===== src/rtl/metis_aer_pkg.sv =====
// Shared AER input definitions: per-channel handshake state and event record width.
package metis_aer_pkg;

    typedef enum logic {
        CH_IDLE  = 1'b0,
        CH_ACKED = 1'b1
    } ch_state_e;

    // Event record is {address, target flag, channel index}.
    function automatic int ev_rec_width(input int m, input int nch);
        return m + $clog2(nch) + 1;
    endfunction

endpackage


===== src/rtl/aer_fifo.sv =====
// First-word-fall-through event FIFO with registered outputs.
// An entry becomes visible on dout one cycle after it is pushed; level counts
// every stored entry including the one currently presented on dout.
module aer_fifo
    import metis_aer_pkg::*;
#(
    parameter int WIDTH = 8,
    parameter int DEPTH = 8
) (
    input  logic                     clk,
    input  logic                     rst,
    input  logic                     push,
    input  logic [WIDTH-1:0]         din,
    input  logic                     pop,
    output logic [WIDTH-1:0]         dout,
    output logic                     valid,
    output logic                     full,
    output logic                     empty,
    output logic [$clog2(DEPTH):0]   level
);

    localparam int AW = $clog2(DEPTH);
    localparam logic [AW-1:0] PTR_ONE = 1;
    localparam logic [AW:0]   CNT_ONE = 1;
    localparam logic [AW:0]   CNT_MAX = DEPTH;

    logic [WIDTH-1:0] mem_q [DEPTH];
    logic [AW-1:0]    wr_ptr_q, wr_ptr_d;
    logic [AW-1:0]    rd_ptr_q, rd_ptr_d;
    logic [AW:0]      count_q, count_d;
    logic [AW:0]      remain;
    logic [WIDTH-1:0] dout_q, dout_d;
    logic             valid_q, valid_d;
    logic             do_push, do_pop;

    assign full  = (count_q == CNT_MAX);
    assign empty = (count_q == '0);
    assign level = count_q;
    assign dout  = dout_q;
    assign valid = valid_q;

    // Pointer/count update and selection of the next registered head entry.
    always_comb begin
        do_push  = push && !full;
        do_pop   = pop && valid_q;
        wr_ptr_d = wr_ptr_q;
        rd_ptr_d = rd_ptr_q;
        if (do_push) wr_ptr_d = wr_ptr_q + PTR_ONE;
        if (do_pop)  rd_ptr_d = rd_ptr_q + PTR_ONE;
        count_d  = count_q + (do_push ? CNT_ONE : '0) - (do_pop ? CNT_ONE : '0);
        // Only entries written before this edge may be presented, so a fresh
        // push never reaches dout in the same cycle; level 0 forces valid low.
        remain   = count_q - (do_pop ? CNT_ONE : '0);
        valid_d  = (remain != '0);
        dout_d   = valid_d ? mem_q[rd_ptr_d] : '0;
    end

    // Storage array; written only when space exists, so the head slot is never overwritten.
    always_ff @(posedge clk) begin
        if (do_push) mem_q[wr_ptr_q] <= din;
    end

    // Control and output registers.
    always_ff @(posedge clk or posedge rst) begin
        if (rst) begin
            wr_ptr_q <= '0;
            rd_ptr_q <= '0;
            count_q  <= '0;
            dout_q   <= '0;
            valid_q  <= 1'b0;
        end else begin
            wr_ptr_q <= wr_ptr_d;
            rd_ptr_q <= rd_ptr_d;
            count_q  <= count_d;
            dout_q   <= dout_d;
            valid_q  <= valid_d;
        end
    end

endmodule


===== src/rtl/aer_in_arbiter.sv =====
// Multi-channel AER input: synchronises 4-phase requests, round-robin grants one
// pending channel per cycle into an event FIFO, and acknowledges the granted channel.
module aer_in_arbiter
    import metis_aer_pkg::*;
#(
    parameter int M     = 8,
    parameter int NCH   = 4,
    parameter int DEPTH = 8
) (
    input  logic                     CLK,
    input  logic                     RST,
    input  logic [NCH*M-1:0]         AERIN_ADDR,
    input  logic [NCH-1:0]           AERIN_REQ,
    output logic [NCH-1:0]           AERIN_ACK,
    input  logic [NCH-1:0]           AERIN_TAR_EN,
    input  logic [NCH-1:0]           CH_MASK,
    output logic                     EV_VALID,
    input  logic                     EV_READY,
    output logic [M-1:0]             EV_ADDR,
    output logic [$clog2(NCH)-1:0]   EV_CH,
    output logic                     EV_TAR,
    output logic [$clog2(DEPTH):0]   FIFO_LEVEL
);

    localparam int CW = $clog2(NCH);
    localparam int EW = ev_rec_width(M, NCH);
    localparam logic [CW:0]   NCH_W   = NCH;
    localparam logic [CW-1:0] CH_LAST = NCH - 1;
    localparam logic [CW-1:0] CH_ONE  = 1;

    logic [NCH-1:0] sync1_q, sync1_d;
    logic [NCH-1:0] sync2_q, sync2_d;
    ch_state_e      state_q [NCH];
    ch_state_e      state_d [NCH];
    logic [CW-1:0]  rr_q, rr_d;

    logic [NCH-1:0] pending;
    logic           grant_vld;
    logic [CW-1:0]  grant_ch;
    logic [CW:0]    arb_sum;
    logic [CW-1:0]  arb_idx;
    logic [EW-1:0]  push_rec;
    logic [EW-1:0]  fifo_dout;
    logic           fifo_full, fifo_empty, fifo_pop;

    // Two-stage request synchroniser; only sync2_q is used by the logic.
    always_comb begin
        sync1_d = AERIN_REQ;
        sync2_d = sync1_q;
    end

    // Round-robin search from rr_q; grants are withheld while the FIFO is full.
    always_comb begin
        for (int i = 0; i < NCH; i++)
            pending[i] = sync2_q[i] && (state_q[i] == CH_IDLE) && CH_MASK[i];
        grant_vld = 1'b0;
        grant_ch  = '0;
        arb_sum   = '0;
        arb_idx   = '0;
        for (int j = 0; j < NCH; j++) begin
            arb_sum = {1'b0, rr_q} + (CW+1)'(j);
            if (arb_sum >= NCH_W) arb_sum = arb_sum - NCH_W;
            arb_idx = arb_sum[CW-1:0];
            if (!grant_vld && pending[arb_idx] && !fifo_full) begin
                grant_vld = 1'b1;
                grant_ch  = arb_idx;
            end
        end
        rr_d = rr_q;
        if (grant_vld) rr_d = (grant_ch == CH_LAST) ? '0 : grant_ch + CH_ONE;
        push_rec = {AERIN_ADDR[grant_ch*M +: M], AERIN_TAR_EN[grant_ch], grant_ch};
    end

    // Per-channel handshake FSM: grant raises ACK, a synchronised REQ low drops it.
    // The mask only gates new grants, so an acknowledged channel always completes.
    always_comb begin
        for (int i = 0; i < NCH; i++) begin
            state_d[i] = state_q[i];
            case (state_q[i])
                CH_IDLE:  if (grant_vld && grant_ch == CW'(i)) state_d[i] = CH_ACKED;
                CH_ACKED: if (!sync2_q[i])                     state_d[i] = CH_IDLE;
                default:                                       state_d[i] = CH_IDLE;
            endcase
            AERIN_ACK[i] = (state_q[i] == CH_ACKED);
        end
    end

    // Synchroniser, channel state and round-robin pointer registers.
    always_ff @(posedge CLK or posedge RST) begin
        if (RST) begin
            sync1_q <= '0;
            sync2_q <= '0;
            rr_q    <= '0;
            for (int i = 0; i < NCH; i++) state_q[i] <= CH_IDLE;
        end else begin
            sync1_q <= sync1_d;
            sync2_q <= sync2_d;
            rr_q    <= rr_d;
            for (int i = 0; i < NCH; i++) state_q[i] <= state_d[i];
        end
    end

    assign fifo_pop = EV_VALID && EV_READY && !fifo_empty;

    aer_fifo #(
        .WIDTH (EW),
        .DEPTH (DEPTH)
    ) u_fifo (
        .clk   (CLK),
        .rst   (RST),
        .push  (grant_vld),
        .din   (push_rec),
        .pop   (fifo_pop),
        .dout  (fifo_dout),
        .valid (EV_VALID),
        .full  (fifo_full),
        .empty (fifo_empty),
        .level (FIFO_LEVEL)
    );

    assign EV_ADDR = fifo_dout[EW-1 -: M];
    assign EV_TAR  = fifo_dout[CW];
    assign EV_CH   = fifo_dout[CW-1:0];

endmodule


===== config.mk =====
export PLATFORM = asap7
export DESIGN_NAME = aer_in_arbiter
export DESIGN_NICKNAME = d
export VERILOG_FILES = /design/src/rtl/metis_aer_pkg.sv /design/src/rtl/aer_fifo.sv /design/src/rtl/aer_in_arbiter.sv
export SDC_FILE = /design/constraint.sdc
export NUM_CORES = 1
export LEC_CHECK = 0
export ABC_CLOCK_PERIOD_IN_PS = 430
export BUFFER_PORTS_ARGS = -buffer_cell BUFx2_ASAP7_75t_R
export CORE_MARGIN = 2
export CORE_UTILIZATION = 25
export CORNER = TC
export DETAILED_ROUTE_END_ITERATION = 12
export MAX_ROUTING_LAYER = M5
export PLACE_DENSITY = 0.53
export SLEW_MARGIN = 20
export SYNTH_ARGS = -nofsm -noshare
export SYNTH_HDL_FRONTEND = slang
export SYNTH_SLANG_ARGS = --single-unit

===== constraint.sdc =====
# times in ps, capacitances in fF
create_clock -name CLK -period 430 [get_ports CLK]
set_clock_uncertainty 20 [all_clocks]
set_input_delay 86 -clock CLK [delete_from_list [all_inputs] [get_ports CLK]]
set_output_delay 86 -clock CLK [all_outputs]
set_load 1 [all_outputs]

==> results of run 1 <==
-- cell families after synthesis --
logic type               after synthesis  synth area share, %
AND/OR/NAND/NOR                      202                 17.9
flip-flops                           124                 39.0
adder cells (fa/ha/maj)                1                0.202
other                                  1               0.0434
AO/OA/AOI/OAI                        236                 31.6
XOR/XNOR                              12                 1.91
buffers and inverters                176                 9.34
-- state kept, by name, summed over array words and instances (netlist names) --
| name | flops |
|---|---|
| u_fifo.dout | 11 |
| u_fifo.rd_ptr_q | 3 |
| sync1_q | 4 |
| u_fifo.valid | 1 |
| u_fifo.wr_ptr_q | 3 |
| AERIN_ACK | 4 |
| u_fifo.mem_q | 88 |
| rr_q | 2 |
| sync2_q | 4 |
| u_fifo.level | 4 |
-- how the worst max path moves through the flow --
stage	from	endpoint	slack, ps	cells past startpoint
after global routing	rr_q[0]$_DFFE_PP0P_	u_fifo.mem_q[6][2]$_DFFE_PP_	-5	11
after floorplan	u_fifo.level[2]$_DFF_PP0_	u_fifo.mem_q[7][10]$_DFFE_PP_	1	9
after CTS	u_fifo.level[2]$_DFF_PP0_	u_fifo.mem_q[7][4]$_DFFE_PP_	0.05	9
after detailed placement	CH_MASK[1]	u_fifo.mem_q[7][4]$_DFFE_PP_	-13	9
final	rr_q[0]$_DFFE_PP0P_	u_fifo.mem_q[7][4]$_DFFE_PP_	3	9
after global placement	CH_MASK[1]	u_fifo.mem_q[7][9]$_DFFE_PP_	-11	9
-- Yosys cell counts, types with 3 or more instances --
master and instances:
INVx1 126, AO21x1 24, OA211x2 85, OA22x2 18, NOR2x1 5, XNOR2x2 11
OR3x1 63, OA21x2 18, DFFHQNx1 88, AND2x2 25, BUFx2 43, OA222x2 72
AND3x1 12, DFFASRHQNx1 36, NAND2x1 71, OAI21x1 3, BUFx6f 3, AND4x1 13
AO22x1 5, OR2x2 8
-- repair_timing --
| action | 4_1_cts | 5_1_grt |
|---|---|---|
| gates resized for setup | 4 | 14 |
| hold endpoints to repair | 4 | 0 |
| setup endpoints to repair | 33 | 84 |
| setup buffers | 0 | 2 |
| hold buffers | 8 | 0 |
| pin swaps | 1 | 14 |
| gates cloned | 0 | 4 |
-- stage by stage --
step	util, %	instance area [sq um]
2_1_floorplan	-	102
3_3_place_gp	29.0	114
3_5_place_dp	29.0	114
4_1_cts	30.5	120
5_1_grt	30.8	121
6_report	30.8	121
-- routing by layer --
metal  track usage [%]  part of all wire (%)
M2                13.8                    40
M3                11.3                    48
M4                2.16                    11
M5               0.611                  0.92
M6                   -                     0
M7                   -                     0
-- critical path: cells and delay by family, from the launching register on --
family | cells | cell delay (ps)
AO/OA/AOI/OAI | 5 | 218
AND/OR/NAND/NOR | 2 | 80
flip-flops | 1 | 59
buffers and inverters | 2 | 34
-- final cells by class --
type,instances,area [sq um],area share (%)
Multi-Input combinational cell,452,52.6,43.4
Inverter,128,5.67,4.67
Tap cell,146,4.26,3.51
Sequential cell,124,39.3,32.4
Clock buffer,25,4.62,3.81
Timing Repair Buffer,143,12.7,10.5
Tie cell,36,1.57,1.30
Clock inverter,7,0.612,0.505
==> results_dict.tcl, run 1 <==
set metrics [dict create \
    viasPerCell 7.83 \
    yosysTopAreaCell "DFFHQNx1" \
    setup.worst_path.end_class "flop" \
    yosysWarnings 1 \
    root_buffer "BUFx4" \
    cap_violations 0 \
    avgRoutedWirePerCell_um 2.76 \
    die_y_um 24.1 \
    hp-start "AERIN_REQ[2]" \
    outcome "complete, no violations" \
    setup-violations-final 0 \
    hold_viol 0 \
    cts_buffers 17 \
    postRouteAntennaNets 0 \
    finalWirelength_um 2930 \
    finalNetCount 950 \
    fillers 1796 \
    start_util_pct 25.6 \
    rrSetupSlack_ps 3 \
    worst_path_max_delay_cell "OA211x2" \
    slew_headroom_pct 61.0 \
    grt_pass1_vias 6995 \
    critPathMaxStageDelay_ps 62 \
    critPathKind "reg2reg" \
    r2r_cells 9 \
    syn2layout_area_growth_pct 20.4 \
    dr.pass1.iters 4 \
    grt_max_degree 43 \
    cp-start-kind "flop" \
    layout_common_cells "INVx1, DFFHQNx1, OA211x2" \
    drt_iter0_drc 261 \
    hpwl_um 1990 \
    wl_m3_um 1410 \
    synth_area_leaders "DFFHQNx1, DFFASRHQNx1, OA222x2, OA211x2, NAND2x1" \
    synthArstFlopShare_pct 29.0 \
    m4WireLength_um 318 \
    fin_crit_ps 427 \
    synth_cell_type_count 37 \
    ys_seq_elements 124 \
    rows 73 \
    stdcell_count 1061 \
    ios 67 \
    diodes 0 \
    grt_pass1_wl_um 4180 \
    fp.dieArea_sq_um 580 \
    cts_num_sinks 124 \
    max_clock_freq_ghz 2.34 \
    clock_path_buffers 2 \
    syn-cell-area_sq_um 101 \
    seq_area_frac_synth_pct 39.0 \
    die_x_um 24.1 \
    clk_latency_ps 84 \
    layout-drive-gt1-share_pct 46.9 \
    dp_slack_ps -12.5 \
    fin_crit_sh_pct 99.2 \
    place_congestion 0.584 \
    hold_slack_ps 16.0 \
    grt_util_all_layers_pct 7.46 \
    path_clk_slew_ps 16 \
    netlist_instances 752 \
    via_count 8310 \
    synth_top_cell_area_share_pct 25.5 \
    hold_depth 3 \
    min_path_type "in2reg" \
    coreArea_sq_um 394 \
    r2r-end "u_fifo.mem_q[7][4]$_DFFE_PP_" \
    worst_slew_pin_slew_ps 125 \
    cp_max_fo 10 \
    htree_levels 4 \
    port_buffers 66 \
    m2_length_um 1180 \
    avgSynthCellArea_sq_um 0.134 \
    rsz0062_at_grt "true" \
    min_to "sync1_q[2]$_DFF_PP0_" \
    overflow 0 \
    cts_tree "done" \
    layout_commonest_cell "INVx1" \
    arrival_ps 483 \
    tns_ps 0 \
    r2r_start "rr_q[0]$_DFFE_PP0P_" \
    required_ps 486 \
    drv_slew 0 \
    setup_slack_ps 3.25 \
    drc_errors 0 \
    dp.cells 1015 \
    yosys_most_used_dff "DFFHQNx1" \
    crit_top_cell "OA211x2" \
    worstPathCellList "BUFx6f, INVx5, OR4x1, AO221x1, OA211x2, OR3x1, OA211x2, OA22x2, OA222x2" \
]
Power of run 1 is not shown: default switching activity piles up to over one toggle a cycle in this logic, so the estimate is an artifact.
==> run 2: changes to the inputs <==
--- a/config.mk
+++ b/config.mk
@@ -10,6 +10,7 @@
 export CORE_MARGIN = 2
 export CORE_UTILIZATION = 25
 export CORNER = TC
+export CTS_BUF_LIST = BUFx4_ASAP7_75t_R BUFx8_ASAP7_75t_R
 export DETAILED_ROUTE_END_ITERATION = 12
 export MAX_ROUTING_LAYER = M5
 export PLACE_DENSITY = 0.53
==> results_dict.tcl, run 2 (synthesis gave the netlist of run 1 again) <==
set metrics [dict create \
    setup_slack_ps 3.62 \
    place_congestion 0.584 \
    ios 67 \
    cts_tree "done" \
    min_path_type "in2reg" \
    die_y_um 24.1 \
    finalWirelength_um 2960 \
    clk_latency_ps 79 \
    crit_top_cell "OA211x2" \
    diodes 0 \
    coreArea_sq_um 394 \
    die_x_um 24.1 \
    cp-start-kind "flop" \
    arrival_ps 477 \
    postPlaceCellArea_sq_um 114 \
    drv_slew 0 \
    final_cell_area_sq_um 122 \
    cp_max_fo 10 \
    critPathMaxStageDelay_ps 64 \
    worst_slew_pin_slew_ps 127 \
    max_clock_freq_ghz 2.35 \
    rsz0062_at_grt "true" \
    largest_reg_flops 88 \
    dr.pass1.iters 6 \
    start_util_pct 25.6 \
    required_ps 481 \
    syn2layout_area_growth_pct 20.6 \
    largest-register "u_fifo.mem_q" \
    hp-start "AERIN_REQ[1]" \
    fin_crit_sh_pct 99.2 \
    via_count 8324 \
    worst_path_max_delay_cell "OA211x2" \
    crit_path_start "rr_q[0]$_DFFE_PP0P_" \
    drc_errors 0 \
    drt_iter0_drc 234 \
    hold_slack_ps 5.92 \
    critPathKind "reg2reg" \
    cts_buffers 17 \
    cts_num_sinks 124 \
    grt_pass1_wl_um 4170 \
    fillers 1812 \
    r2r_start "rr_q[0]$_DFFE_PP0P_" \
    avgRoutedWirePerCell_um 2.77 \
    hpwl_um 1990 \
    rows 73 \
    hold_viol 0 \
    postRouteAntennaNets 0 \
    layout_common_cells "INVx1, DFFHQNx1, OA211x2" \
    outcome "complete, no violations" \
    path_clk_slew_ps 18 \
    setup-violations-final 0 \
    htree_levels 4 \
    dp_slack_ps -12.5 \
    worstPathCellList "BUFx6f, XOR2x2, OA31x2, OAI21x1, OA211x2, OR3x1, OA211x2, OA22x2, OA222x2" \
    finalNetCount 956 \
    cap_violations 0 \
    fp.dieArea_sq_um 580 \
    grt_util_all_layers_pct 7.46 \
    clock_path_buffers 2 \
    layout_commonest_cell "INVx1" \
    grt_pass1_vias 6981 \
    overflow 0 \
    port_buffers 66 \
    grt_max_degree 43 \
    viasPerCell 7.80 \
    slew_headroom_pct 60.5 \
    root_buffer "BUFx4" \
    setup.worst_path.end_class "flop" \
    fin_crit_ps 426 \
    layout-drive-gt1-share_pct 47.7 \
]
-- run 2: stage by stage --
| step | setup TNS (ps) | std cells | util (%) |
|---|---|---|---|
| CTS | 0 | 1051 | 30.3 |
| finish | 0 | 1067 | 30.9 |
| global route | -1.77 | 1067 | 30.9 |
| detailed placement | -696 | 1015 | 29.0 |
| global placement | -579 | 1015 | 29.0 |
| floorplan | 0 | 787 | - |
-- run 2: what timing repair did --
action,4_1_cts,5_1_grt
hold buffers,4,2
gates resized for setup,4,27
endpoints found under the setup margin,32,84
hold endpoints to repair,4,2
pin swaps,2,20
gates cloned,0,7
setup buffers,0,7
-- run 2: layout make-up --
class                           instances  area (sq um)  area share, %
Tap cell                              146          4.26           3.50
Timing Repair Buffer                  148          13.4           11.0
Tie cell                               36          1.57           1.30
Clock buffer                           22          3.63           2.99
Sequential cell                       124          39.3           32.3
Multi-Input combinational cell        453          52.9           43.5
Clock inverter                         10         0.816          0.672
Inverter                              128          5.67           4.67
-- run 2: worst max-delay path, delay by kind of cell, from the launching register on --
kind | cells | cell delay, ps
AO/OA/AOI/OAI | 6 | 233
flip-flops | 1 | 61
XOR/XNOR | 1 | 36
AND/OR/NAND/NOR | 1 | 35
buffers and inverters | 1 | 26
-- run 2: per-layer routing --
| metal | GRT usage [%] | routed length [um] | vias up | part of all wire (%) |
|---|---|---|---|---|
| M4 | 2.16 | 320 | 46 | 11 |
| M5 | 0.651 | 26 | 0 | 0.88 |
| M1 | - | - | 3051 | - |
| M3 | 11.3 | 1410 | 528 | 48 |
| M2 | 13.7 | 1200 | 4699 | 40 |
| M7 | - | 0 | - | 0 |
| M6 | - | 0 | 0 | 0 |
-- run 2: path summary, 6_finish.rpt --
path / slack, ps / depth (start not counted) / to
setup / recovery: 4 / 9 / u_fifo.mem_q[7][6]$_DFFE_PP_
hold / removal: 6 / 2 / sync1_q[1]$_DFF_PP0_
setup reg to reg: 4 / 9 / u_fifo.mem_q[7][6]$_DFFE_PP_
hold reg to reg: 27 / 1 / sync2_q[0]$_DFF_PP0_
max in group asynchronous: 325 / 3 / u_fifo.dout[8]$_DFF_PP0_
min in group asynchronous: 22 / 3 / rr_q[0]$_DFFE_PP0P_
Power of run 2 is left out for the same reason.
==> run 3: changes to the inputs <==
==> constraint.sdc (replaced) <==
# times in ps, capacitances in fF
create_clock -name CLK -period 430 [get_ports CLK]
set_clock_uncertainty 20 [all_clocks]
set_input_delay 43 -clock CLK [delete_from_list [all_inputs] [get_ports CLK]]
set_output_delay 43 -clock CLK [all_outputs]
set_load 1 [all_outputs]
==> results_dict.tcl, run 3 (synthesis gave the netlist of run 1 again) <==
set metrics [dict create \
    layout_commonest_cell "INVx1" \
    grtUsagem4_pct 2.35 \
    hpwl_um 2020 \
    critPathKind "reg2reg" \
    top_usage_layer "M2" \
    worstPathCellList "BUFx6f, INVx5, OR4x1, AO221x2, OA211x2, OR3x1, OA211x2, OA22x2, OA222x2" \
    layout-drive-gt1-share_pct 47.7 \
    cp_max_fo 9 \
    setup-violations-final 0 \
    die_y_um 24.1 \
    critPathMaxStageDelay_ps 60 \
    fin_crit_sh_pct 98.4 \
    outcome "complete, no violations" \
    cts_buffers 17 \
    worst_slew_pin_slew_ps 129 \
    path_clk_slew_ps 19 \
    largest_reg_flops 88 \
    grt_pass1_vias 7088 \
    coreArea_sq_um 394 \
    finalNetCount 965 \
    cp-start-kind "flop" \
    avgRoutedWirePerCell_um 2.80 \
    layout_common_cells "INVx1, DFFHQNx1, OA211x2" \
    clk_latency_ps 80 \
    tns_ps 0 \
    max_clock_freq_ghz 2.36 \
    dr.pass1.iters 4 \
    r2r_start "rr_q[0]$_DFFE_PP0P_" \
    root_buffer "BUFx4" \
    port_buffers 66 \
    grt_pass1_wl_um 4240 \
    required_ps 482 \
    viasPerCell 7.83 \
    cts_tree "done" \
    syn2layout_area_growth_pct 21.0 \
    ios 67 \
    htree_levels 4 \
    drc_errors 0 \
    grt_max_degree 39 \
    place_congestion 0.606 \
    crit_top_cell "OA211x2" \
    largest-register "u_fifo.mem_q" \
    start_util_pct 25.6 \
    drt_iter0_drc 209 \
    min_path_type "in2reg" \
    finalWirelength_um 3020 \
    dp.cells 1016 \
    hold_slack_ps 4.92 \
    worst_path_max_delay_cell "DFFASRHQNx1" \
    setup.worst_path.end_class "flop" \
    via_count 8428 \
    overflow 0 \
    arrival_ps 475 \
    diodes 0 \
    stdcell_count 1076 \
    use_m2_pct 14.1 \
    die_x_um 24.1 \
    slew_headroom_pct 59.7 \
    cts_num_sinks 124 \
    hold_viol 0 \
    clock_path_buffers 2 \
    hp-start "EV_READY" \
    cap_violations 0 \
    grtUsagem3_pct 11.4 \
    grt_util_all_layers_pct 7.60 \
    crit_path_start "rr_q[0]$_DFFE_PP0P_" \
    rows 73 \
    postRouteAntennaNets 0 \
    fp.dieArea_sq_um 580 \
    final_util_pct 31.0 \
    fin_crit_ps 423 \
    drv_slew 0 \
]
## run 3: worst max-delay path, delay by kind of cell, from the launching register on
family	cells	cell delay, ps
flip-flops	1	60
AO/OA/AOI/OAI	5	218
buffers and inverters	2	34
AND/OR/NAND/NOR	2	77
## run 3: layer usage
| layer | wire length, um | vias up |
|---|---|---|
| M6 | 0 | 0 |
| M2 | 1230 | 4768 |
| M1 | - | 3071 |
| M5 | 26 | 0 |
| M4 | 334 | 48 |
| M7 | 0 | - |
| M3 | 1430 | 541 |
## run 3: final timing paths
| path | to | slack [ps] | depth (start not counted) |
|---|---|---|---|
| worst max register to register | u_fifo.mem_q[7][10]$_DFFE_PP_ | 7 | 9 |
| max in group asynchronous | u_fifo.dout[5]$_DFF_PP0_ | 334 | 5 |
| worst min register to register | sync2_q[0]$_DFF_PP0_ | 26 | 1 |
| min in group asynchronous | sync1_q[0]$_DFF_PP0_ | 11 | 5 |
| worst min-delay path | u_fifo.level[0]$_DFF_PP0_ | 5 | 4 |
| worst max-delay path | u_fifo.mem_q[7][10]$_DFFE_PP_ | 7 | 9 |
## run 3: layout make-up
cell class	count	area, sq um
fillers	1819	272
multi-input cells	453	52.6
flip-flops and latches	124	39.3
repair buffers	157	13.8
inverters	128	5.67
well taps	146	4.26
clock buffers	21	3.53
tie cells	36	1.57
clock inverters	11	1.25
## run 3: repair_timing
action                                 in CTS  in global routing
endpoints found under the hold margin      40                  0
setup buffers                               0                  5
cloned                                      0                  5
setup endpoints to repair                   6                 73
hold buffers                               18                  0
resized for setup                           0                 16
pin swaps                                   1                  7
## run 3: per-stage QoR
step / instance area, sq um / worst slack, ps
after CTS: 121 / 0.423
after detailed placement: 114 / 6.96
final: 122 / 6.77
after global routing: 122 / -1.16
after floorplan: 102 / 1.24
after global placement: 114 / 8.08
Power of run 3 is left out for the same reason.
